The PDK used here is IHP SG13G2 with a modified .lib file: the timing, capacitance and power values were changed, while the .lef, .gds and wire RC files are unchanged. All results below are for the modified .lib, and differ from what the original PDK gives.

File: src/rtl/game_pkg.sv
// Shared types and widths for the plane game collision logic.
// Latency: n/a (declarations only).
// Backpressure: n/a.
package game_pkg;

  localparam int COORD_W = 11;  // screen coordinate width
  localparam int CALC_W  = 12;  // one extra bit so coord + offset never wraps

  typedef enum logic [1:0] {
    ST_IDLE = 2'd0,
    ST_SCAN = 2'd1,
    ST_DONE = 2'd2
  } state_t;

endpackage

File: src/rtl/box_overlap.sv
// Strict box-overlap test between the plane nose point and one obstacle box.
// Latency: purely combinational.
// Backpressure: none.
module box_overlap
  import game_pkg::*;
#(
  parameter int OBJ_SIZE = 32,
  parameter int PL_XOFF  = 16
) (
  input  logic [COORD_W-1:0] px,
  input  logic [COORD_W-1:0] py,
  input  logic [COORD_W-1:0] ox,
  input  logic [COORD_W-1:0] oy,
  input  logic               active,
  output logic               hit
);

  logic [CALC_W-1:0] nose_x;
  logic [CALC_W-1:0] plane_y;
  logic [CALC_W-1:0] box_x0;
  logic [CALC_W-1:0] box_y0;
  logic [CALC_W-1:0] box_x1;
  logic [CALC_W-1:0] box_y1;

  assign nose_x  = {1'b0, px} + CALC_W'(PL_XOFF);
  assign plane_y = {1'b0, py};
  assign box_x0  = {1'b0, ox};
  assign box_y0  = {1'b0, oy};
  assign box_x1  = {1'b0, ox} + CALC_W'(OBJ_SIZE);
  assign box_y1  = {1'b0, oy} + CALC_W'(OBJ_SIZE);

  // Edges are exclusive: touching a box edge is not a collision.
  assign hit = active
             && (nose_x  > box_x0) && (nose_x  < box_x1)
             && (plane_y > box_y0) && (plane_y < box_y1);

endmodule

File: src/rtl/collision_sched.sv
// Per-frame collision scan: one shared comparator swept over NUM_OBJ snapshotted obstacles, plus hit grace window.
// Latency: frame_tick to done is NUM_OBJ+1 cycles; busy for NUM_OBJ+1 cycles.
// Backpressure: none; frame_tick while busy is dropped and flagged on missed_tick.
module collision_sched
  import game_pkg::*;
#(
  parameter int NUM_OBJ      = 4,
  parameter int OBJ_SIZE     = 32,
  parameter int PL_XOFF      = 16,
  parameter int GRACE_FRAMES = 60
) (
  input  logic                       clk,
  input  logic                       reset,
  input  logic                       frame_tick,
  input  logic [COORD_W-1:0]         px,
  input  logic [COORD_W-1:0]         py,
  input  logic [NUM_OBJ*COORD_W-1:0] obj_x,
  input  logic [NUM_OBJ*COORD_W-1:0] obj_y,
  input  logic [NUM_OBJ-1:0]         obj_active,
  output logic                       busy,
  output logic                       done,
  output logic [NUM_OBJ-1:0]         hit_mask,
  output logic                       plane_hit,
  output logic                       invuln,
  output logic                       missed_tick
);

  localparam int IDX_W = (NUM_OBJ > 1) ? $clog2(NUM_OBJ) : 1;
  localparam int GR_W  = (GRACE_FRAMES > 0) ? $clog2(GRACE_FRAMES + 1) : 1;
  localparam logic [IDX_W-1:0] LAST_IDX = IDX_W'(NUM_OBJ - 1);

  state_t                     state_q, state_d;
  logic [IDX_W-1:0]           idx_q, idx_d;
  logic [COORD_W-1:0]         px_s_q, px_s_d;
  logic [COORD_W-1:0]         py_s_q, py_s_d;
  logic [NUM_OBJ*COORD_W-1:0] ox_s_q, ox_s_d;
  logic [NUM_OBJ*COORD_W-1:0] oy_s_q, oy_s_d;
  logic [NUM_OBJ-1:0]         act_s_q, act_s_d;
  logic [NUM_OBJ-1:0]         work_q, work_d;
  logic [NUM_OBJ-1:0]         mask_q, mask_d;
  logic [GR_W-1:0]            grace_q, grace_d;
  logic                       invuln_q, invuln_d;

  logic [COORD_W-1:0] cur_ox;
  logic [COORD_W-1:0] cur_oy;
  logic               cur_act;
  logic               cur_hit;

  // Operand mux: select the snapshotted obstacle addressed by the scan index.
  assign cur_ox  = ox_s_q[idx_q*COORD_W +: COORD_W];
  assign cur_oy  = oy_s_q[idx_q*COORD_W +: COORD_W];
  assign cur_act = act_s_q[idx_q];

  box_overlap #(
    .OBJ_SIZE (OBJ_SIZE),
    .PL_XOFF  (PL_XOFF)
  ) u_cmp (
    .px     (px_s_q),
    .py     (py_s_q),
    .ox     (cur_ox),
    .oy     (cur_oy),
    .active (cur_act),
    .hit    (cur_hit)
  );

  // Next-state, datapath updates and done/plane_hit decode.
  always_comb begin
    state_d   = state_q;
    idx_d     = idx_q;
    px_s_d    = px_s_q;
    py_s_d    = py_s_q;
    ox_s_d    = ox_s_q;
    oy_s_d    = oy_s_q;
    act_s_d   = act_s_q;
    work_d    = work_q;
    mask_d    = mask_q;
    grace_d   = grace_q;
    done      = 1'b0;
    plane_hit = 1'b0;

    case (state_q)
      ST_IDLE: begin
        if (frame_tick) begin
          px_s_d  = px;
          py_s_d  = py;
          ox_s_d  = obj_x;
          oy_s_d  = obj_y;
          act_s_d = obj_active;
          work_d  = '0;
          idx_d   = '0;
          state_d = ST_SCAN;
          // The grace window counts accepted frames only.
          if (grace_q != '0) begin
            grace_d = grace_q - GR_W'(1);
          end
        end
      end
      ST_SCAN: begin
        work_d[idx_q] = cur_hit;
        if (idx_q == LAST_IDX) begin
          // Publish the completed mask so it is visible during DONE.
          mask_d  = work_d;
          state_d = ST_DONE;
        end else begin
          idx_d = idx_q + IDX_W'(1);
        end
      end
      ST_DONE: begin
        done      = 1'b1;
        plane_hit = (mask_q != '0) && (grace_q == '0);
        if (plane_hit) begin
          grace_d = GR_W'(GRACE_FRAMES);
        end
        state_d = ST_IDLE;
      end
      default: begin
        state_d = ST_IDLE;
      end
    endcase

    invuln_d = (grace_d != '0);
  end

  // State and datapath registers with synchronous reset.
  always_ff @(posedge clk) begin
    if (reset) begin
      state_q  <= ST_IDLE;
      idx_q    <= '0;
      px_s_q   <= '0;
      py_s_q   <= '0;
      ox_s_q   <= '0;
      oy_s_q   <= '0;
      act_s_q  <= '0;
      work_q   <= '0;
      mask_q   <= '0;
      grace_q  <= '0;
      invuln_q <= 1'b0;
    end else begin
      state_q  <= state_d;
      idx_q    <= idx_d;
      px_s_q   <= px_s_d;
      py_s_q   <= py_s_d;
      ox_s_q   <= ox_s_d;
      oy_s_q   <= oy_s_d;
      act_s_q  <= act_s_d;
      work_q   <= work_d;
      mask_q   <= mask_d;
      grace_q  <= grace_d;
      invuln_q <= invuln_d;
    end
  end

  assign busy        = (state_q != ST_IDLE);
  assign missed_tick = frame_tick && busy;
  assign hit_mask    = mask_q;
  assign invuln      = invuln_q;

endmodule
File: config.mk
export PLATFORM = ihp-sg13g2
export DESIGN_NAME = collision_sched
export DESIGN_NICKNAME = d
export VERILOG_FILES = /design/src/rtl/game_pkg.sv /design/src/rtl/box_overlap.sv /design/src/rtl/collision_sched.sv
export SDC_FILE = /design/constraint.sdc
export NUM_CORES = 1
export LEC_CHECK = 0
export BUFFER_PORTS_ARGS = -buffer_cell sg13g2_buf_2
export CELL_PAD_IN_SITES_DETAIL_PLACEMENT = 2
export CELL_PAD_IN_SITES_GLOBAL_PLACEMENT = 2
export CORE_UTILIZATION = 40
export DETAILED_ROUTE_END_ITERATION = 7
export GPL_TIMING_DRIVEN = 0
export LIB_FILES = /design/modified/sg13g2_stdcell_typ_1p20V_25C.lib
export PLACE_DENSITY_LB_ADDON = 0.3
export SLEW_MARGIN = 5
export SYNTH_ARGS = -nofsm -noshare
export SYNTH_HDL_FRONTEND = slang
export SYNTH_SLANG_ARGS = --single-unit
export TNS_END_PERCENT = 10
File: constraint.sdc
create_clock -name clk -period 4.35 [get_ports clk]
set_input_delay 0.6525 -clock clk [delete_from_list [all_inputs] [get_ports clk]]
set_output_delay 0.6525 -clock clk [all_outputs]
set_load 0.005 [all_outputs]
File: ihp-sg13g2_excerpts/config.mk
# From ihp-sg13g2/config.mk (excerpt)
# A value set with ?= is a default, which the design's own settings replace.
export DONT_USE_CELLS += \
sg13g2_lgcp_1 \
sg13g2_sighold \
sg13g2_slgcp_1 \
sg13g2_dfrbp_2
export MIN_ROUTING_LAYER    ?= Metal2
export MAX_ROUTING_LAYER    ?= Metal5
File: ihp-sg13g2_excerpts/tech.lef
# From ihp-sg13g2/lef/sg13g2_tech.lef (excerpt)
LAYER Metal1
  TYPE ROUTING ;
  DIRECTION HORIZONTAL ;
  PITCH 0.42 ;
  WIDTH 0.16 ;
END Metal1
LAYER Metal2
  TYPE ROUTING ;
  DIRECTION VERTICAL ;
  PITCH 0.48 ;
  WIDTH 0.20 ;
END Metal2
LAYER Metal3
  TYPE ROUTING ;
  DIRECTION HORIZONTAL ;
  PITCH 0.42 ;
  WIDTH 0.20 ;
END Metal3
LAYER Metal4
  TYPE ROUTING ;
  DIRECTION VERTICAL ;
  PITCH 0.48 ;
  WIDTH 0.20 ;
END Metal4
LAYER Metal5
  TYPE ROUTING ;
  DIRECTION HORIZONTAL ;
  PITCH 0.42 ;
  WIDTH 0.20 ;
END Metal5
# From ihp-sg13g2/lef/sg13g2_stdcell.lef (excerpt)
SITE CoreSite
  CLASS CORE ;
  SIZE 0.48 BY 3.78 ;
END CoreSite
File: ihp-sg13g2_excerpts/setRC.tcl
# From ihp-sg13g2/setRC.tcl (excerpt)
# kohm/um and pF/um, for estimates until the routed wires are extracted.
set_layer_rc -layer Metal2 -resistance 2.53519E-03 -capacitance 1.69121E-04
set_layer_rc -layer Metal3 -resistance 1.54329E-03 -capacitance 1.82832E-04
set_layer_rc -layer Metal4 -resistance 6.31424E-04 -capacitance 1.66454E-04
set_layer_rc -layer Metal5 -resistance 6.84051E-04 -capacitance 8.57431E-05
set_wire_rc -signal -resistance 2.07259E-03 -capacitance 1.73072E-04
set_wire_rc -clock -resistance 2.48603E-03 -capacitance 1.44812E-04
File: ihp-sg13g2_excerpts/modified/cells.lib
/* modified .lib: these are not the original PDK's values */
/* An excerpt, not the whole library; the values are the modified ones that the flow read. Cells:
   for some kinds of gate, the type with the most total area after synthesis (run 1). Some cells of
   the worst setup path after layout (run 1) are included. Some of that path's arcs have their delay
   table, with only the index points near the path's slews and loads. Of an arc's conditions, only
   those that set its delay on the path are kept. The other tables are samples, cut to their first
   index points. Everything else is left out. */
/* /design/modified/sg13g2_stdcell_typ_1p20V_25C.lib (modified) */
library (sg13g2_stdcell_typ_1p20V_25C) {
  delay_model : table_lookup;
  capacitive_load_unit (1,pf);
  leakage_power_unit : "1pW";
  time_unit : "1ns";
  voltage_unit : "1V";
  input_threshold_pct_fall : 50;
  input_threshold_pct_rise : 50;
  nom_voltage : 1.2;
  output_threshold_pct_fall : 50;
  output_threshold_pct_rise : 50;
  slew_lower_threshold_pct_fall : 20;
  slew_lower_threshold_pct_rise : 20;
  slew_upper_threshold_pct_fall : 80;
  slew_upper_threshold_pct_rise : 80;
  power_lut_template (POWER_7x7ds1) {
    variable_1 : input_transition_time;
    variable_2 : total_output_net_capacitance;
  }
  lu_table_template (TIMING_DELAY_7x7ds1) {
    variable_1 : input_net_transition;
    variable_2 : total_output_net_capacitance;
  }
  power_lut_template (passive_POWER_7x1ds1) {
    variable_1 : input_transition_time;
  }
  cell (sg13g2_a21oi_1) {
    area : 9.072;
    cell_leakage_power : 66.3967;
    pin (Y) {
      direction : "output";
      function : "!((A1*A2)+B1)";
      timing () {
        related_pin : "A1";
        timing_sense : negative_unate;
        timing_type : combinational;
        cell_rise (TIMING_DELAY_7x7ds1) {
          index_1 ("0.0186, 0.0966");
          index_2 ("0.001, 0.0234, 0.039");
          values ( \
            "0.064267, 0.244823, 0.368168", \
            "0.0995275, 0.289292, 0.413218" \
          );
        }
      }
      internal_power () {
        related_pin : "B1";
        rise_power (POWER_7x7ds1) {
          index_1 ("0.0186, 0.0966, 0.174");
          index_2 ("0.001, 0.0234, 0.039");
          values ( \
            "0.00178587, 0.00214219, 0.00210932", \
            "0.00173854, 0.00194401, 0.00198226", \
            "0.00186117, 0.00188305, 0.00193043" \
          );
        }
      }
    }
    pin (A1) {
      direction : "input";
      capacitance : 0.0036167;
      rise_capacitance : 0.0035831;
      fall_capacitance : 0.0036503;
    }
    pin (A2) {
      direction : "input";
      capacitance : 0.00365939;
      rise_capacitance : 0.00371498;
      fall_capacitance : 0.00360379;
    }
    pin (B1) {
      direction : "input";
      capacitance : 0.00345395;
      rise_capacitance : 0.00353856;
      fall_capacitance : 0.00336935;
    }
  }
  cell (sg13g2_and2_1) {
    area : 9.072;
    pin (X) {
      direction : "output";
      function : "(A*B)";
      timing () {
        related_pin : "A";
        timing_sense : positive_unate;
        timing_type : combinational;
        cell_rise (TIMING_DELAY_7x7ds1) {
          index_1 ("0.0966, 0.174, 0.3294");
          index_2 ("0.001, 0.0234");
          values ( \
            "0.129018, 0.220401", \
            "0.15669, 0.249155", \
            "0.1958, 0.292087" \
          );
        }
      }
    }
    pin (A) {
      direction : "input";
      capacitance : 0.00320363;
      rise_capacitance : 0.00320591;
      fall_capacitance : 0.00320133;
    }
    pin (B) {
      direction : "input";
      capacitance : 0.00319551;
      rise_capacitance : 0.00326277;
      fall_capacitance : 0.00312825;
    }
  }
  cell (sg13g2_and4_1) {
    area : 14.5152;
    cell_leakage_power : 115.451;
    pin (X) {
      direction : "output";
      function : "(A*B*C*D)";
    }
    pin (A) {
      direction : "input";
      capacitance : 0.00298591;
      rise_capacitance : 0.00296906;
      fall_capacitance : 0.00300276;
    }
    pin (B) {
      direction : "input";
      capacitance : 0.0031447;
      rise_capacitance : 0.00318813;
      fall_capacitance : 0.00310125;
    }
    pin (C) {
      direction : "input";
      capacitance : 0.0031389;
      rise_capacitance : 0.00319406;
      fall_capacitance : 0.00308374;
    }
    pin (D) {
      direction : "input";
      capacitance : 0.00314893;
      rise_capacitance : 0.00321599;
      fall_capacitance : 0.00308186;
    }
  }
  cell (sg13g2_buf_1) {
    area : 7.2576;
    cell_leakage_power : 71.7061;
    pin (X) {
      direction : "output";
      function : "A";
    }
    pin (A) {
      direction : "input";
      capacitance : 0.0026708;
      rise_capacitance : 0.00270542;
      fall_capacitance : 0.00263618;
    }
  }
  cell (sg13g2_buf_16) {
    area : 45.36;
    pin (X) {
      direction : "output";
      function : "A";
      timing () {
        related_pin : "A";
        timing_sense : positive_unate;
        timing_type : combinational;
        cell_rise (TIMING_DELAY_7x7ds1) {
          index_1 ("0.0966, 0.174, 0.3294, 0.6408, 1.263");
          index_2 ("0.001, 0.3744");
          values ( \
            "0.084249, 0.151898", \
            "0.106223, 0.175687", \
            "0.138179, 0.211474", \
            "0.182097, 0.264603", \
            "0.24106, 0.337898" \
          );
        }
      }
    }
    pin (A) {
      direction : "input";
      capacitance : 0.0201189;
      rise_capacitance : 0.0204562;
      fall_capacitance : 0.0197815;
    }
  }
  cell (sg13g2_dfrbpq_1) {
    area : 48.9888;
    cell_leakage_power : 413.518;
    pin (Q) {
      direction : "output";
      function : "IQ";
      timing () {
        related_pin : "CLK";
        timing_sense : non_unate;
        timing_type : rising_edge;
        cell_rise (TIMING_DELAY_7x7ds1) {
          index_1 ("0.0186, 0.0966, 0.174");
          index_2 ("0.001, 0.0234");
          values ( \
            "0.215711, 0.305747", \
            "0.267559, 0.358389", \
            "0.302982, 0.393645" \
          );
        }
      }
    }
    pin (CLK) {
      direction : "input";
      capacitance : 0.00290816;
      rise_capacitance : 0.00311782;
      fall_capacitance : 0.00266357;
      internal_power () {
        rise_power (passive_POWER_7x1ds1) {
          index_1 ("0.0186, 0.0966, 0.174");
          values ( \
            "0.00662808, 0.0063963, 0.00641214" \
          );
        }
      }
    }
    pin (D) {
      direction : "input";
      capacitance : 0.0014906;
      rise_capacitance : 0.00148001;
      fall_capacitance : 0.00150121;
    }
    pin (RESET_B) {
      direction : "input";
      capacitance : 0.00534099;
      rise_capacitance : 0.00535142;
      fall_capacitance : 0.0053323;
    }
    ff (IQ,IQN) {
      clear : "RESET_B'";
      clocked_on : "CLK";
      next_state : "D";
    }
  }
  cell (sg13g2_inv_1) {
    area : 5.4432;
    cell_leakage_power : 28.3514;
    pin (Y) {
      direction : "output";
      function : "!(A)";
      timing () {
        related_pin : "A";
        timing_sense : negative_unate;
        timing_type : combinational;
        cell_rise (TIMING_DELAY_7x7ds1) {
          index_1 ("0.0186, 0.0966, 0.174");
          index_2 ("0.001, 0.0234");
          values ( \
            "0.0283793, 0.117158", \
            "0.0549701, 0.175783", \
            "0.0682538, 0.222221" \
          );
        }
      }
    }
    pin (A) {
      direction : "input";
      capacitance : 0.00309685;
      rise_capacitance : 0.00315274;
      fall_capacitance : 0.00304097;
    }
  }
  cell (sg13g2_mux4_1) {
    area : 38.1024;
    cell_leakage_power : 348.731;
    pin (X) {
      direction : "output";
      function : "(A0*(!S0*!S1))+(A1*(S0*!S1))+(A2*(!S0*S1))+(A3*(S0*S1))";
      timing () {
        related_pin : "S0";
        timing_sense : negative_unate;
        timing_type : combinational;
        when : "(A2 * !A3 * S1)";
        cell_fall (TIMING_DELAY_7x7ds1) {
          index_1 ("0.174, 0.3294, 0.6408, 1.263");
          index_2 ("0.001, 0.0234, 0.039, 0.0648");
          values ( \
            "0.340187, 0.445924, 0.498188, 0.577647", \
            "0.388871, 0.494357, 0.546409, 0.625846", \
            "0.461603, 0.567441, 0.61932, 0.698539", \
            "0.567214, 0.673755, 0.726092, 0.8051" \
          );
        }
      }
    }
    pin (A0) {
      direction : "input";
      capacitance : 0.003478;
      rise_capacitance : 0.00353235;
      fall_capacitance : 0.00342365;
    }
    pin (A1) {
      direction : "input";
      capacitance : 0.00344968;
      rise_capacitance : 0.00350069;
      fall_capacitance : 0.00339867;
    }
    pin (A2) {
      direction : "input";
      capacitance : 0.00347631;
      rise_capacitance : 0.0035285;
      fall_capacitance : 0.00342413;
    }
    pin (A3) {
      direction : "input";
      capacitance : 0.00355351;
      rise_capacitance : 0.00360424;
      fall_capacitance : 0.00350277;
    }
    pin (S0) {
      direction : "input";
      capacitance : 0.010311;
      rise_capacitance : 0.0122883;
      fall_capacitance : 0.00833363;
    }
    pin (S1) {
      direction : "input";
      capacitance : 0.00627256;
      rise_capacitance : 0.00634163;
      fall_capacitance : 0.0062035;
    }
  }
  cell (sg13g2_nand2_1) {
    area : 7.2576;
    cell_leakage_power : 42.2477;
    pin (Y) {
      direction : "output";
      function : "!(A*B)";
      internal_power () {
        related_pin : "B";
        rise_power (POWER_7x7ds1) {
          index_1 ("0.0186, 0.0966, 0.174");
          index_2 ("0.001, 0.0234, 0.039");
          values ( \
            "0.00141943, 0.00152679, 0.00150883", \
            "0.00130842, 0.00142773, 0.00143152", \
            "0.00139308, 0.00138286, 0.00140986" \
          );
        }
      }
    }
    pin (A) {
      direction : "input";
      capacitance : 0.00294365;
      rise_capacitance : 0.00298619;
      fall_capacitance : 0.0029011;
    }
    pin (B) {
      direction : "input";
      capacitance : 0.00303768;
      rise_capacitance : 0.00315795;
      fall_capacitance : 0.0029174;
    }
  }
  cell (sg13g2_nand4_1) {
    area : 10.8864;
    pin (Y) {
      direction : "output";
      function : "!(A*B*C*D)";
      timing () {
        related_pin : "C";
        timing_sense : negative_unate;
        timing_type : combinational;
        cell_fall (TIMING_DELAY_7x7ds1) {
          index_1 ("0.0966, 0.174, 0.3294, 0.6408");
          index_2 ("0.001, 0.0234");
          values ( \
            "0.126856, 0.347393", \
            "0.148543, 0.378936", \
            "0.180577, 0.435589", \
            "0.223661, 0.53217" \
          );
        }
      }
    }
    pin (A) {
      direction : "input";
      capacitance : 0.00292845;
      rise_capacitance : 0.00296052;
      fall_capacitance : 0.00289637;
    }
    pin (B) {
      direction : "input";
      capacitance : 0.00307055;
      rise_capacitance : 0.00316912;
      fall_capacitance : 0.00297196;
    }
    pin (C) {
      direction : "input";
      capacitance : 0.00308965;
      rise_capacitance : 0.00320119;
      fall_capacitance : 0.00297811;
    }
    pin (D) {
      direction : "input";
      capacitance : 0.00305933;
      rise_capacitance : 0.0031837;
      fall_capacitance : 0.00293497;
    }
  }
  cell (sg13g2_nor2_1) {
    area : 7.2576;
    cell_leakage_power : 36.4863;
    pin (Y) {
      direction : "output";
      function : "!(A+B)";
    }
    pin (A) {
      direction : "input";
      capacitance : 0.00337515;
      rise_capacitance : 0.00334352;
      fall_capacitance : 0.00340679;
    }
    pin (B) {
      direction : "input";
      capacitance : 0.00324016;
      rise_capacitance : 0.00332197;
      fall_capacitance : 0.00315833;
    }
  }
  cell (sg13g2_nor4_1) {
    area : 10.8864;
    pin (Y) {
      direction : "output";
      function : "!(A+B+C+D)";
      timing () {
        related_pin : "C";
        timing_sense : negative_unate;
        timing_type : combinational;
        cell_rise (TIMING_DELAY_7x7ds1) {
          index_1 ("0.0186, 0.0966");
          index_2 ("0.001, 0.0234");
          values ( \
            "0.0790814, 0.295284", \
            "0.0984685, 0.316213" \
          );
        }
      }
    }
    pin (A) {
      direction : "input";
      capacitance : 0.00331529;
      rise_capacitance : 0.00327716;
      fall_capacitance : 0.00335341;
    }
    pin (B) {
      direction : "input";
      capacitance : 0.00333333;
      rise_capacitance : 0.0033232;
      fall_capacitance : 0.00334345;
    }
    pin (C) {
      direction : "input";
      capacitance : 0.00329929;
      rise_capacitance : 0.00331465;
      fall_capacitance : 0.00328391;
    }
    pin (D) {
      direction : "input";
      capacitance : 0.00314417;
      rise_capacitance : 0.00324615;
      fall_capacitance : 0.00304221;
    }
  }
  cell (sg13g2_o21ai_1) {
    area : 9.072;
    cell_leakage_power : 69.652;
    pin (Y) {
      direction : "output";
      function : "!((A1+A2)*B1)";
      timing () {
        related_pin : "A2";
        timing_sense : negative_unate;
        timing_type : combinational;
        cell_rise (TIMING_DELAY_7x7ds1) {
          index_1 ("0.0186, 0.0966, 0.174");
          index_2 ("0.001, 0.0234");
          values ( \
            "0.0783683, 0.289928", \
            "0.117783, 0.337669", \
            "0.145446, 0.384305" \
          );
        }
      }
    }
    pin (A1) {
      direction : "input";
      capacitance : 0.0034727;
      rise_capacitance : 0.00356811;
      fall_capacitance : 0.00337729;
    }
    pin (A2) {
      direction : "input";
      capacitance : 0.00344082;
      rise_capacitance : 0.00363337;
      fall_capacitance : 0.00324827;
    }
    pin (B1) {
      direction : "input";
      capacitance : 0.00330592;
      rise_capacitance : 0.00339861;
      fall_capacitance : 0.00321323;
    }
  }
  cell (sg13g2_or2_1) {
    area : 9.072;
    cell_leakage_power : 45.958;
    pin (X) {
      direction : "output";
      function : "(A+B)";
      timing () {
        related_pin : "A";
        timing_sense : positive_unate;
        timing_type : combinational;
        cell_rise (TIMING_DELAY_7x7ds1) {
          index_1 ("0.0186, 0.0966");
          index_2 ("0.001, 0.0234, 0.039");
          values ( \
            "0.0817317, 0.177394, 0.240372", \
            "0.135619, 0.232041, 0.295095" \
          );
        }
      }
    }
    pin (A) {
      direction : "input";
      capacitance : 0.00286375;
      rise_capacitance : 0.00285279;
      fall_capacitance : 0.0028747;
    }
    pin (B) {
      direction : "input";
      capacitance : 0.00266466;
      rise_capacitance : 0.00272479;
      fall_capacitance : 0.00260451;
    }
  }
  cell (sg13g2_tiehi) {
    area : 7.2576;
    cell_leakage_power : 30.1944;
    pin (L_HI) {
      direction : "output";
      function : "1";
    }
  }
  cell (sg13g2_xnor2_1) {
    area : 14.5152;
    cell_leakage_power : 81.8021;
    pin (Y) {
      direction : "output";
      function : "!(A^B)";
    }
    pin (A) {
      direction : "input";
      capacitance : 0.0062964;
      rise_capacitance : 0.00633358;
      fall_capacitance : 0.00625923;
    }
    pin (B) {
      direction : "input";
      capacitance : 0.00569891;
      rise_capacitance : 0.00572276;
      fall_capacitance : 0.00567505;
    }
  }
  cell (sg13g2_xor2_1) {
    area : 14.5152;
    pin (X) {
      direction : "output";
      function : "(A^B)";
      timing () {
        related_pin : "B";
        timing_sense : positive_unate;
        timing_type : combinational;
        when : "!A";
        cell_fall (TIMING_DELAY_7x7ds1) {
          index_1 ("0.0186, 0.0966, 0.174, 0.3294");
          index_2 ("0.001, 0.0234, 0.039");
          values ( \
            "0.0777259, 0.136201, 0.169984", \
            "0.107691, 0.167553, 0.201625", \
            "0.128096, 0.189464, 0.223944", \
            "0.157024, 0.221388, 0.255933" \
          );
        }
      }
    }
    pin (A) {
      direction : "input";
      capacitance : 0.0064347;
      rise_capacitance : 0.00651129;
      fall_capacitance : 0.00635811;
    }
    pin (B) {
      direction : "input";
      capacitance : 0.00575188;
      rise_capacitance : 0.00584278;
      fall_capacitance : 0.00566098;
    }
  }
}
(results with the modified .lib)
Use of the excerpt's cells after synthesis (run 1)
instances and area
  cell type                      count  area (um^2)
  dfrbpq_1                       132    6,466.5
  nand2_1                        264    1,916.0
  a21oi_1                        140    1,270.1
  mux4_1                         24     914.5
  o21ai_1                        46     417.3
  buf_1                          54     391.9
  xnor2_1                        20     290.3
  nor2_1                         32     232.2
  inv_1                          24     130.6
  nand4_1                        11     119.8
  or2_1                          11     99.8
  buf_16                         2      90.7
  and4_1                         5      72.6
  and2_1                         5      45.4
  xor2_1                         3      43.5
  nor4_1                         3      32.7
  tiehi                          1      7.3
  types not in the excerpt (17)  102    1,139.1
  total                          879    13,680.3

Slew, load and delay along the final worst setup path (run 1)
Extracted parasitics: loads include the wires, and delays are computed at the effective capacitance, not at the whole load.

launch
  path kind = flip-flop to flip-flop
  launch clock arrival = 0.3509 ns

arcs
  cell type  arc       edge in and out  wire delay to the input (ns)  input slew (ns)  output load (pF)  arc delay (ns)
  dfrbpq_1   CLK -> Q  rise -> rise     0.0000                        0.0246           0.0214            0.3014
  buf_16     A -> X    rise -> rise     0.0002                        0.1294           0.0440            0.1012
  buf_1      A -> X    rise -> rise     0.0006                        0.0266           0.1404            0.3967
  buf_16     A -> X    rise -> rise     0.0010                        0.5144           0.0501            0.1744
  buf_1      A -> X    rise -> rise     0.0003                        0.0424           0.1386            0.3992
  buf_8      A -> X    rise -> rise     0.0031                        0.5078           0.0420            0.1806
  buf_1      A -> X    rise -> rise     0.0001                        0.0474           0.0944            0.2918
  mux4_1     S0 -> X   rise -> fall     0.0021                        0.3478           0.0326            0.5289
  xor2_1     B -> X    fall -> fall     0.0005                        0.1690           0.0048            0.1373
  nor4_1     C -> Y    fall -> rise     0.0000                        0.0743           0.0140            0.2187
  and2_1     A -> X    rise -> rise     0.0003                        0.2297           0.0044            0.1848
  o21ai_1    B1 -> Y   rise -> fall     0.0000                        0.0500           0.0051            0.0774
  o21ai_1    A2 -> Y   fall -> rise     0.0000                        0.0790           0.0221            0.3136
  nand4_1    C -> Y    rise -> fall     0.0004                        0.3288           0.0058            0.2348
  o21ai_1    A2 -> Y   fall -> rise     0.0001                        0.1626           0.0022            0.1544

end of the path
  data arrival time = 4.0552 ns
  data required time = 4.5022 ns
  slack = 0.4471 ns

(results with the modified .lib)
==> results of run 1 <==
critical path, stage by stage (launching register included):
cell,delay [ps]
dfrbpq_1,300
buf_16,100
buf_1,400
buf_16,170
buf_1,400
buf_8,180
buf_1,290
mux4_1,530
xor2_1,140
nor4_1,220
and2_1,180
o21ai_1,80
o21ai_1,310
nand4_1,230
o21ai_1,150
layout by cell type (no fill, tap or decap), drive strengths merged:
cell type	Yosys	routed
buf	67	297
nand2	264	264
a21oi	142	142
dfrbpq	132	132
tiehi	1	132
o21ai	46	46
nor2	32	32
inv	25	25
mux4	24	24
nand2b	20	20
xnor2	20	20
nor2b	14	14
nand3	13	13
or2	11	11
nand4	11	11
a221oi	11	11
a22oi	8	8
and2	5	5
and3	5	5
and4	5	5
nor3	5	5
mux2	3	3
nor4	3	3
nand3b	3	3
xor2	3	3
a21o	3	3
or4	2	2
or3	1	1
metrics by stage:
stage               utilization [%]  worst slack (ps)  power (mW)
global route                   52.9               256        2.93
CTS                            52.9               453        2.83
detailed placement             48.3               498        1.40
finish                         52.9               447        2.82
global placement               47.1              1760        1.37
floorplan                         -              2190        1.26
cell usage after synthesis, drive strengths merged, types with 5 or more instances:
cell type / count / share of area [%]
buf: 67 / 4.6
a21oi: 142 / 9.5
nor2: 32 / 1.7
mux4: 24 / 6.7
a221oi: 11 / 1.2
xnor2: 20 / 2.1
and2: 5 / 0.33
o21ai: 46 / 3.1
and4: 5 / 0.53
dfrbpq: 132 / 47
nand2: 264 / 14
a22oi: 8 / 0.63
nand4: 11 / 0.88
nand3: 13 / 0.86
inv: 25 / 1.0
and3: 5 / 0.46
nor3: 5 / 0.33
nor2b: 14 / 0.93
nand2b: 20 / 1.3
or2: 11 / 0.73
worst min-delay path by stage:
stage	start	endpoint	slack, ps	depth (start not counted)
after floorplan	work_q[2]	hit_mask[2]	390	2
after global placement	work_q[2]	hit_mask[2]	400	2
after detailed placement	work_q[1]	hit_mask[1]	410	2
after CTS	work_q[1]	hit_mask[1]	420	2
after global routing	act_s_q[2]	act_s_q[2]	440	2
final	act_s_q[1]	act_s_q[1]	430	2
sequential cells by signal, summed over array words and instances (netlist names):
signal / flops
px_s_q: 11
grace_q: 6
idx_q: 2
py_s_q: 11
oy_s_q: 44
hit_mask: 4
state_q: 2
work_q: 3
ox_s_q: 44
act_s_q: 4
invuln: 1
cells by family (layout without fill, tap and decap cells):
family | count (synthesis) | after routing
flip-flops | 132 | 132
multiplexers | 27 | 27
other | 1 | 132
AO/OA/AOI/OAI | 210 | 210
AND/OR/NAND/NOR | 394 | 394
buffers and inverters | 92 | 322
XOR/XNOR | 23 | 23
routing by layer:
layer	share of wire, %	routed length [um]	track usage, %
Metal2	54	23000	30.4
Metal3	42	18000	17.9
Metal4	3.3	1390	0.109
Metal5	0.15	65	0.0362
area by class of cell:
class | count | area [um2] | share of cell area (%)
Timing Repair Buffer | 177 | 1510 | 8.54
Clock buffer | 53 | 1540 | 8.71
Tie cell | 132 | 958 | 5.42
Buffer | 67 | 631 | 3.57
Multi-Input combinational cell | 654 | 6440 | 36.4
Inverter | 25 | 138 | 0.780
Sequential cell | 132 | 6470 | 36.6
report_power, final:
part | switching (mW) | total [mW] | internal [mW]
clock | 0.524 | 1.41 | 0.887
combinational | 0.230 | 0.345 | 0.115
sequential | 0.0338 | 1.07 | 1.03
total | 0.788 | 2.82 | 2.04
==> flow_summary.ini, run 1 <==
[routing]
ant_nets = 0
drc = 0
viasPerCell = 6.01
dr.pass1.iters = 4
wl_per_cell_um = 34.2
num_vias = 7458
drt_iter0_markers = 343
wl_um = 42400

[setup_path]
worstPathArrival_ps = 4060
rr_startpoint = idx_q[0]
cp-end-kind = flip-flop
worstReg2RegEnd = work_q[2]
critical_path.startpoint = idx_q[0]
rr_worst_depth = 14
reg2reg_slack_ps = 450
cp-endpoint = work_q[2]
path_max_fanout = 8
crit_type = flip-flop to flip-flop
worstPathRequired_ps = 4500
startpoint_type = flip-flop

[die]
initial_core_util_pct = 40.9
io_pins = 126
dieArea_um2 = 48400
fp.dieH_um = 220
coreArea_um2 = 33400
die_w_um = 220
rows = 48
taps = 0

[placed_design]
placed_area_um2 = 16100
dp.cells = 1187
io_buffers = 124
place.gp.congestion = 0.521
hpwlAfterDp_um = 31100

[timing]
min_period_ps = 3900
setup_viol = 0
hold_viol = 0
drv_fanout = 1
hold_slack_ps = 428
max_freq_mhz = 256
tightest_slew_ps = 515
min_period_over_period_pct = 89.7
setup-tns-final_ps = 0
slew_headroom_pct = 79.5
finalClockSkew_ps = 11.5
rsz0062_at_grt = false
drv_slew = 0

[grt]
gr-total-overflow = 0
grt_usage_pct = 11.8
grt_pass1_vias = 8250
grt_pass1_wl_um = 63500
grt_max_degree = 17
antenna_found_initial = 0

[final_layout]
syn_to_final_growth_pct = 29.2
final_cells = 1240
nFillCells = 2153
drive_gt1_share_pct = 15.6
postLayoutCellArea_um2 = 17700
nets = 1355
diodes = 0

[synthesis]
netlist_instances = 879
synth_compound_area_share_pct = 14.6
syn_area_um2 = 13700
ys_types = 34
synth-simple-area-share_pct = 22.9
synth-main-ff-cell = dfrbpq_1
yosysWarnings = 1
synth_xor_area_share_pct = 2.44
synth_comb_area_leader = simple AND/OR/NAND/NOR gates
seq_area_frac_synth_pct = 47.3
synth_mux_area_share_pct = 7.08
ys_ff_latch = 132
avgSynthCellArea_um2 = 15.6

[power_and_ir_drop]
peakVddDrop_mv = 7.94
leakage_nw = 582
p_per_area_nw_per_um2 = 160

[clocking]
cts-root-buf = buf_8
cts_resized = 0
clock_latency_ps = 350
post-cts-setup-buffer-count = 0
cts_hold_buf = 0
clock_path_buffers = 3
cts_tree = done
cts_buffers = 49
clk_pin_slew_ps = 20
cts.htree.levels = 5
cts.sinks = 132

[min_path]
min_path_type = flip-flop to flip-flop

[run_status]
violations = max-fanout violations
status = complete, but fails checks

[run]
drv_cap = 0
Note: power is estimated with default switching activity, not from simulation.
==> run 2: changes to the inputs <==
--- a/config.mk
+++ b/config.mk
@@ -10,7 +10,6 @@
 export CELL_PAD_IN_SITES_GLOBAL_PLACEMENT = 2
 export CORE_UTILIZATION = 40
 export DETAILED_ROUTE_END_ITERATION = 7
-export GPL_TIMING_DRIVEN = 0
 export LIB_FILES = /design/modified/sg13g2_stdcell_typ_1p20V_25C.lib
 export PLACE_DENSITY_LB_ADDON = 0.3
 export SLEW_MARGIN = 5
(results with the modified .lib)
==> run 2 against run 1 <==
The run still ends with max-fanout violations unresolved. Utilization shrank 1.4 points. Via count shrank 7.9%. Clock skew shrank 1.0 ps. Combinational power shrank 12%. Clock-buffer cell count is the same. Worst hold slack lost 1.9 ps. Die area is the same.
==> flow_summary.ini, run 2 (synthesis results as in run 1) <==
[placed_design]
io_buffers = 125
placed_area_um2 = 15700
hpwlAfterDp_um = 27600
place.gp.congestion = 0.524
dp.cells = 1143

[timing]
finalClockSkew_ps = 10.4
drv_slew = 0
tightest_slew_ps = 522
min_period_over_period_pct = 74.0
rsz0062_at_grt = false
hold_viol = 0
max_freq_mhz = 311
slew_headroom_pct = 79.2
min_period_ps = 3220
drv_fanout = 1
setup-tns-final_ps = 0
setup_viol = 0

[routing]
wl_per_cell_um = 29.9
num_vias = 6871
wl_um = 35700
viasPerCell = 5.74
drc = 0
dr.pass1.iters = 4
routedLengthmetal2_um = 19700
routed-wl-metal3_um = 15400
metal4_length_um = 640
ant_nets = 0
drt_iter0_markers = 306

[grt]
grt_max_degree = 17
gr-total-overflow = 0
antenna_found_initial = 0
grt_pass1_wl_um = 55000
grt_pass1_vias = 7725
grt_usage_pct = 9.94

[clocking]
post-cts-setup-buffer-count = 0
cts_tree = done
clk_pin_slew_ps = 30
cts_resized = 0
cts_hold_buf = 0
cts.sinks = 132
cts.htree.levels = 5
cts-root-buf = buf_8
clock_path_buffers = 3
cts_buffers = 49
clock_latency_ps = 350

[setup_path]
crit_type = flip-flop to flip-flop
worstPathRequired_ps = 4500
path_max_fanout = 8
worstPathArrival_ps = 3370
startpoint_type = flip-flop
cp-end-kind = flip-flop

[final_layout]
seq_area_um2 = 6470
multi_input_area_um2 = 6440
most-common-layout-cells = nand2_1 (264), a21oi_1 (140), dfrbpq_1 (132), tiehi (132), buf_2 (130)
syn_to_final_growth_pct = 25.9
final_common_cell = nand2_1
final_cells = 1196
top_regs = ox_s_q: 44 flops, oy_s_q: 44 flops
postLayoutCellArea_um2 = 17200
diodes = 0
nFillCells = 2165
drive_gt1_share_pct = 15.2
nets = 1311

[power_and_ir_drop]
peakVddDrop_mv = 3.14
p_per_area_nw_per_um2 = 161
leakage_nw = 591

[die]
initial_core_util_pct = 40.9
taps = 0
fp.dieH_um = 220
coreArea_um2 = 33400
io_pins = 126
die_w_um = 220
dieArea_um2 = 48400
rows = 48

[run_status]
status = complete, but fails checks
violations = max-fanout violations

[min_path]
min_path_type = flip-flop to flip-flop

[run]
drv_cap = 0
-- run 2: cell type report --
cell class	count	area share [%]
Tie cell	132	5.56
Clock buffer	53	8.95
Inverter	25	0.801
Sequential cell	132	37.6
Timing Repair Buffer	200	9.76
Multi-Input combinational cell	654	37.4
-- run 2: per-stage QoR --
step                setup slack, ps  util (%)  hold slack (ps)  total power, mW
floorplan                      2190         -              388             1.26
global placement               1340      46.9              412             1.36
detailed placement             1170      46.9              416             1.38
CTS                            1110      51.5              422             2.79
global route                    931      51.5              464             2.89
finish                         1130      51.5              427             2.77
-- run 2: power by group --
part | total (mW) | internal [mW] | switching [mW]
Clock | 1.40 | 0.886 | 0.509
Combinational | 0.303 | 0.105 | 0.198
Sequential | 1.07 | 1.03 | 0.0387
-- run 2: critical path, cell delays in order, from the launching register on --
cell,delay (ps)
dfrbpq_1,580
buf_2,270
buf_1,280
mux4_1,430
and4_1,370
a21oi_2,140
a21oi_2,100
nand4_1,150
o21ai_1,290
nand4_1,230
o21ai_1,180
-- run 2: worst paths after layout --
| kind | start | to | slack, ps | depth (start not counted) |
|---|---|---|---|---|
| hold / removal | work_q[1] | hit_mask[1] | 430 | 2 |
| hold reg to reg | work_q[1] | hit_mask[1] | 430 | 2 |
| setup reg to reg | idx_q[0] | work_q[0] | 1130 | 10 |
| setup / recovery | idx_q[0] | work_q[0] | 1130 | 10 |
-- run 2: layer usage --
metal	global-route usage [%]	part of all wire (%)	vias up
Metal3	15.5	43	93
Metal5	0	0	-
Metal4	0	1.8	0
Metal2	25.3	55	3166
Metal1	-	-	3612
==> run 3: changes to the inputs <==
--- a/config.mk
+++ b/config.mk
@@ -8,7 +8,7 @@
 export BUFFER_PORTS_ARGS = -buffer_cell sg13g2_buf_2
 export CELL_PAD_IN_SITES_DETAIL_PLACEMENT = 2
 export CELL_PAD_IN_SITES_GLOBAL_PLACEMENT = 2
-export CORE_UTILIZATION = 40
+export CORE_UTILIZATION = 38
 export DETAILED_ROUTE_END_ITERATION = 7
 export LIB_FILES = /design/modified/sg13g2_stdcell_typ_1p20V_25C.lib
 export PLACE_DENSITY_LB_ADDON = 0.3
==> constraint.sdc (replaced) <==
create_clock -name clk -period 3.1 [get_ports clk]
set_input_delay 0.465 -clock clk [delete_from_list [all_inputs] [get_ports clk]]
set_output_delay 0.465 -clock clk [all_outputs]
set_load 0.005 [all_outputs]
(results with the modified .lib)
==> run 3 against run 2 <==
Clock skew grew 0.61 ps. Critical path type unchanged. Highest routed layer is now Metal5. Sequential power grew 40%. Global-route usage shrank 0.36 points. Critical path depth is the same. Non-clock buffer count grew 4. Via count grew 0.36%. Sequential cell count is the same. Total power grew 41%. Utilization shrank 2.2 points. Final cell count grew 0.33%. The run still ends with max-fanout violations unresolved. Clock-buffer cell count is the same.
==> flow_summary.ini, run 3 (synthesis results as in run 1) <==
[run_status]
status = complete, but fails checks
violations = max-fanout violations

[timing]
hold_viol = 0
min_period_ps = 2890
finalClockSkew_ps = 11.0
drv_slew = 0
setup_viol = 0
slew_headroom_pct = 84.5
tightest_slew_ps = 388
min_period_over_period_pct = 93.3
max_freq_mhz = 346
drv_fanout = 1
rsz0062_at_grt = false
setup-tns-final_ps = 0

[min_path]
worstHoldStart = py[7]
min_path_type = input pin to flip-flop

[final_layout]
syn_to_final_growth_pct = 26.1
drive_gt1_share_pct = 15.4
nFillCells = 2304
final_cells = 1200
nets = 1315
diodes = 0
most-common-layout-cells = nand2_1 (264), a21oi_1 (140), buf_2 (133), dfrbpq_1 (132), tiehi (132)
top_regs = ox_s_q: 44 flops, oy_s_q: 44 flops
final_common_cell = nand2_1

[clocking]
cts-root-buf = buf_8
post-cts-setup-buffer-count = 0
clock_latency_ps = 360
cts_tree = done
cts.sinks = 132
clk_pin_slew_ps = 30
cts.htree.levels = 5
cts_resized = 0
cts_buffers = 49
cts_hold_buf = 0
clock_path_buffers = 3

[placed_design]
dp.cells = 1147
io_buffers = 125
hpwlAfterDp_um = 27800
place.gp.congestion = 0.522

[die]
rows = 49
die_w_um = 225
dieArea_um2 = 50500
io_pins = 126
taps = 0
initial_core_util_pct = 39.1
fp.dieH_um = 225
coreArea_um2 = 35000

[setup_path]
worstPathRequired_ps = 3240
cp-end-kind = flip-flop
critical_path.startpoint = idx_q[0]
startpoint_type = flip-flop
rr_startpoint = idx_q[0]
path_max_fanout = 6
crit_type = flip-flop to flip-flop
worstPathArrival_ps = 3030

[grt]
gr-total-overflow = 0
grt_usage_pct = 9.59
grt_pass1_wl_um = 55800
antenna_found_initial = 0
grt_pass1_vias = 7668
grt_max_degree = 17

[routing]
viasPerCell = 5.75
drt_iter0_markers = 278
routedLengthmetal2_um = 19900
wl_um = 36300
dr.pass1.iters = 4
drc = 0
metal4_length_um = 581
topRoutingLayerUsed = Metal5
routed-wl-metal3_um = 15700
ant_nets = 0
wl_per_cell_um = 30.3
num_vias = 6896

[power_and_ir_drop]
peakVddDrop_mv = 5.49
p_per_area_nw_per_um2 = 226
leakage_nw = 640

[run]
drv_cap = 0
==> run 3: worst paths after layout <==
path	depth (start not counted)	to	slack (ps)
worst max register to register	10	hit_mask[3]	210
worst min-delay path	3	py_s_q[7]	330
worst max-delay path	10	hit_mask[3]	210
worst min register to register	2	hit_mask[2]	420
==> run 3: layout make-up <==
type,instances,area (um2),share of cell area (%)
Inverter,25,138,0.799
Timing Repair Buffer,204,1710,9.94
Multi-Input combinational cell,654,6440,37.3
Clock buffer,53,1540,8.93
Tie cell,132,958,5.55
Sequential cell,132,6470,37.5
==> run 3: metal layers <==
metal,vias to the layer above,track usage (%)
Metal4,12,0.138
Metal1,3634,-
Metal2,3173,24.2
Metal5,-,0
Metal3,77,15.0
==> run 3: stage by stage <==
step / hold WS [ps] / setup slack (ps) / power [mW] / util [%] / instance area, um2
4_1_cts: 302 / 216 / 3.91 / 49.3 / 17300
3_5_place_dp: 414 / 335 / 1.93 / 44.9 / 15700
5_1_grt: 298 / 2.08 / 4.07 / 49.3 / 17300
6_report: 327 / 206 / 3.90 / 49.3 / 17300
2_1_floorplan: 388 / 940 / 1.77 / - / 14600
3_3_place_gp: 412 / 466 / 1.91 / 44.9 / 15700
==> run 3: worst max-delay path, cell delays in order (launching register included) <==
cell	delay (ps)
dfrbpq_1	320
buf_1	250
mux4_1	490
buf_1	140
o21ai_1	170
a21oi_1	180
o21ai_1	170
a221oi_1	180
a221oi_1	260
o21ai_1	300
o21ai_1	230
==> run 3: power by group <==
group	internal [mW]	switching [mW]	total, mW
registers	1.45	0.0498	1.50
clock network	1.24	0.721	1.97
logic	0.147	0.283	0.430
total	2.84	1.05	3.90
